===== src/rtl/mspe_src_unpacker.sv =====
`default_nettype none
// ============================================================================
// Module   : mspe_src_unpacker
// Brief    : Polices mspe 512-bit beat framing and serializes each kept beat
//            into sixteen 32-bit words (word 0 first) on a valid/ready port.
// Revision : 1.0
// ============================================================================
module mspe_src_unpacker #(
  parameter int CNT_WIDTH = 32
) (
  input  logic                 clk,
  input  logic                 reset,
  input  logic [511:0]         snk_data,
  input  logic                 snk_valid,
  input  logic                 snk_sop,
  input  logic                 snk_eop,
  output logic                 snk_ready,
  output logic [31:0]          out_data,
  output logic                 out_valid,
  output logic                 out_last,
  input  logic                 out_ready,
  output logic [CNT_WIDTH-1:0] pkt_count,
  output logic [CNT_WIDTH-1:0] err_count
);

  localparam logic [0:0] S_IDLE   = 1'b0;
  localparam logic [0:0] S_IN_PKT = 1'b1;

  localparam logic [3:0]           C_LAST_IDX = 4'd15;
  localparam logic [3:0]           C_IDX_ONE  = 4'd1;
  localparam logic [CNT_WIDTH-1:0] C_CNT_ONE  = {{(CNT_WIDTH-1){1'b0}}, 1'b1};

  logic [511:0]         r_buf;
  logic                 r_buf_valid;
  logic                 r_buf_last;
  logic [3:0]           r_idx;
  logic [0:0]           r_state;
  logic [CNT_WIDTH-1:0] r_pkt_count;
  logic [CNT_WIDTH-1:0] r_err_count;

  logic w_word_last;
  logic w_word_xfer;
  logic w_beat_xfer;
  logic w_keep;
  logic w_err;

  assign w_word_last = (r_idx == C_LAST_IDX);
  assign w_word_xfer = r_buf_valid & out_ready;
  assign snk_ready   = ~reset & (~r_buf_valid | (w_word_last & out_ready));
  assign w_beat_xfer = snk_valid & snk_ready;

  // Outside a packet only a sop beat is kept; inside one, a fresh sop restarts framing.
  assign w_keep = w_beat_xfer & (snk_sop | (r_state == S_IN_PKT));
  assign w_err  = w_beat_xfer & (((r_state == S_IDLE) & ~snk_sop) |
                                 ((r_state == S_IN_PKT) & snk_sop));

  always_ff @(posedge clk or posedge reset) begin
    if (reset) begin
      r_state     <= S_IDLE;
      r_pkt_count <= '0;
      r_err_count <= '0;
    end else begin
      if (w_keep) begin
        r_state <= snk_eop ? S_IDLE : S_IN_PKT;
      end
      if (w_keep & snk_eop) begin
        r_pkt_count <= r_pkt_count + C_CNT_ONE;
      end
      if (w_err) begin
        r_err_count <= r_err_count + C_CNT_ONE;
      end
    end
  end

  always_ff @(posedge clk or posedge reset) begin
    if (reset) begin
      r_buf       <= '0;
      r_buf_valid <= 1'b0;
      r_buf_last  <= 1'b0;
      r_idx       <= '0;
    end else if (w_keep) begin
      r_buf       <= snk_data;
      r_buf_valid <= 1'b1;
      r_buf_last  <= snk_eop;
      r_idx       <= '0;
    end else if (w_word_xfer) begin
      r_idx <= r_idx + C_IDX_ONE;
      if (w_word_last) begin
        r_buf_valid <= 1'b0;
      end
    end
  end

  assign out_valid = r_buf_valid;
  assign out_data  = r_buf[{r_idx, 5'b00000} +: 32];
  assign out_last  = r_buf_valid & r_buf_last & w_word_last;
  assign pkt_count = r_pkt_count;
  assign err_count = r_err_count;

endmodule
`default_nettype wire


===== config.mk =====
export PLATFORM = ihp-sg13g2
export DESIGN_NAME = mspe_src_unpacker
export DESIGN_NICKNAME = d
export VERILOG_FILES = /design/src/rtl/mspe_src_unpacker.sv
export SDC_FILE = /design/constraint.sdc
export NUM_CORES = 2
export LEC_CHECK = 0
export BUFFER_PORTS_ARGS = -buffer_cell sg13g2_buf_2
export CELL_PAD_IN_SITES_DETAIL_PLACEMENT = 1
export CELL_PAD_IN_SITES_GLOBAL_PLACEMENT = 1
export CORE_MARGIN = 24
export CORE_UTILIZATION = 47
export DETAILED_ROUTE_END_ITERATION = 7
export HOLD_SLACK_MARGIN = 0.05
export PLACE_DENSITY_LB_ADDON = 0.08
export SETUP_SLACK_MARGIN = 0.02
export SLEW_MARGIN = 20
export SYNTH_ARGS = -nofsm -noshare
export SYNTH_HDL_FRONTEND = slang
export SYNTH_SLANG_ARGS = --single-unit

===== constraint.sdc =====
create_clock -name clk -period 17.6 [get_ports clk]
set_input_delay 3.52 -clock clk [delete_from_list [all_inputs] [get_ports clk]]
set_output_delay 3.52 -clock clk [all_outputs]
set_load 0.005 [all_outputs]

==> impl_metrics.tcl <==
set metrics [dict create \
    status "complete, but fails checks" \
    violations "max-fanout violations" \
    area_growth_pct 19.8 \
    startpoint_type "primary input" \
    critPathKind "primary input to primary output" \
    die_w_microns 370 \
    p_total_mw 5.29 \
    cts_buffers 90 \
    first_iter_violations 707 \
    antenna_found_initial 0 \
    grt_overflow 0 \
    setup_viol 0 \
    tritoncts "done" \
    nNetsFinal 2988 \
    layout_worst_path_cycle_share_pct 43.3 \
    tapCellCount 0 \
    maxSlewViolCount 0 \
    period_minus_slack_ps 7620 \
    leakagePower_nw 3020 \
    firstDrtPassIters 4 \
    post-place-cells 2378 \
    multi_input_area_sq_um 17900 \
    tightest_slew_ps 507 \
    cts_setup_buffers 0 \
    insertion_delay_ps 340 \
    dieArea_sq_um 137000 \
    synth_seq_cells 583 \
    grt_pass1_wl_microns 163000 \
    num_rows 84 \
    synth_area_sq_um 48600 \
    final_core_util_pct 57.1 \
    ys_types 32 \
    powerDensity_nw_per_um2 90.9 \
    setup_tns_ps 0 \
    gp_congestion 0.620 \
    grt.total_usage_pct 10.8 \
    numPortBuffers 616 \
    drtAntennaViolNets 0 \
    cp.required_ps 14080 \
    final_hold_viol_count 0 \
    routed_wl_microns 116000 \
    rsz0062_at_grt "no" \
    cp_max_fo 7 \
    core_area_sq_um 102000 \
    clock_sinks 583 \
    syn_area_per_cell_sq_um 29.4 \
    register_area_sq_um 28600 \
    endpoint_kind "primary output" \
    ctsHtreeMaxLevel 4 \
    ctsHoldBuffers 0 \
    yosysSeqAreaShare_pct 58.8 \
    via_count 16400 \
    drive_gt1_share_pct 29.2 \
    synth_nets 2169 \
    io-pin-count 617 \
    path_clk_slew_ps 20 \
    synth_top_flop_cell "dfrbpq_1" \
    nFillCells 5595 \
    hpwl_microns 94500 \
    drv_fanout 1 \
    fin_cells 2476 \
    die_height_microns 370 \
    grt_pass1_vias 19100 \
    ir_worst_vdd_mv 2.31 \
    start_util_pct 47.7 \
    grt_max_degree 17 \
    clk_path_buf_depth 3 \
    avgViaCountPerCell 6.64 \
    post_cts_resize_count 0 \
    netlist_instances 1651 \
    slew_headroom_pct 79.8 \
    finalHoldWorstSlack_ps 280 \
    yosys_warnings 1 \
    clock_skew_ps 10.5 \
    arrival_ps 4100 \
    clockRootBuffer "buf_16" \
    wl_per_cell_microns 46.8 \
    cap_violations 0 \
    max_freq_mhz 131 \
    drc 0 \
    antenna_cells 0 \
    holdCritPathClass "register to register" \
]
[stage by stage]
stage / worst slack [ps] / area, sq um
after global placement: 9990 / 53800
after CTS: 9980 / 58200
after detailed placement: 9980 / 53800
final: 9980 / 58200
after floorplan: 4090 / 48600
after global routing: 9920 / 58200
[critical path, stage by stage]
cell and delay, ps:
buf_2 80, nor2b_1 80, a21oi_2 230, inv_2 90
buf_2 100
[final timing paths]
kind	start	endpoint	slack (ps)	depth (start not counted)
hold reg to reg	err_count[31]	err_count[31]	280	1
hold / removal	err_count[31]	err_count[31]	280	1
setup / recovery	out_ready	snk_ready	9980	5
max in group asynchronous	reset	r_buf[460]	12340	10
setup reg to reg	r_idx[0]	r_buf[115]	14190	12
min in group asynchronous	reset	err_count[22]	3520	2
[area by class of cell]
cell class,count,area share [%]
repair buffers,857,12.6
inverters,12,0.115
clock buffers,97,7.56
clock inverters,1,0.00935
flip-flops and latches,583,49.1
multi-input cells,926,30.7
[metal layers]
metal   vias up  share of wire [%]  routed length (microns)  track usage (%)
Metal1     8392                  -                        -                -
Metal2     7909                 52                    59700             25.4
Metal3      134                 47                    54200             18.3
Metal4        0                1.7                     1970            0.197
Metal5        -                  0                        0                0
[sequential cells by signal, indices dropped and copies added (netlist names)]
signal / count
out_valid: 1
r_state: 1
r_idx: 4
pkt_count: 32
r_buf: 512
r_buf_last: 1
err_count: 32
[cell usage after synthesis, drive strengths merged, types with 6 or more instances]
library cell | count | area (sq um)
a21oi | 8 | 78.0
a22oi | 12 | 130
and2 | 10 | 90.7
and3 | 7 | 88.9
and4 | 9 | 131
buf | 130 | 2130
dfrbpq | 583 | 28600
inv | 12 | 67.1
mux2 | 537 | 9740
mux4 | 141 | 5370
nand2 | 29 | 210
nand2b | 6 | 54.4
nand3 | 24 | 218
nand4 | 19 | 207
nor2 | 29 | 218
nor3 | 10 | 105
xnor2 | 56 | 813
xor2 | 13 | 189
[cell families after synthesis]
| logic type | synth area share (%) |
|---|---|
| multiplexers | 31.1 |
| AND/OR/NAND/NOR | 3.03 |
| XOR/XNOR | 2.06 |
| buffers and inverters | 4.51 |
| flip-flops | 58.8 |
| AO/OA/AOI/OAI | 0.529 |
[placed cells by master, fill, tap and decap left out, drive strengths merged, types with 6 or more instances in the layout]
cell type | synthesis | final
and2 | 10 | 10
nor3 | 10 | 10
and4 | 9 | 9
mux2 | 537 | 537
xnor2 | 56 | 56
a22oi | 12 | 12
buf | 130 | 954
a21oi | 8 | 8
nor2 | 29 | 29
and3 | 7 | 7
inv | 12 | 13
dfrbpq | 583 | 583
nand3 | 24 | 24
nand2 | 29 | 29
nand4 | 19 | 19
xor2 | 13 | 13
mux4 | 141 | 141
nand2b | 6 | 6
[power breakdown]
| group | switching (mW) | total [mW] | internal, mW |
|---|---|---|---|
| registers | 0.210 | 2.80 | 2.59 |
| clock network | 0.402 | 1.20 | 0.800 |
| logic | 0.467 | 1.29 | 0.819 |
| total | 1.08 | 5.29 | 4.21 |
No activity file was read; power rests on OpenSTA's default activity.
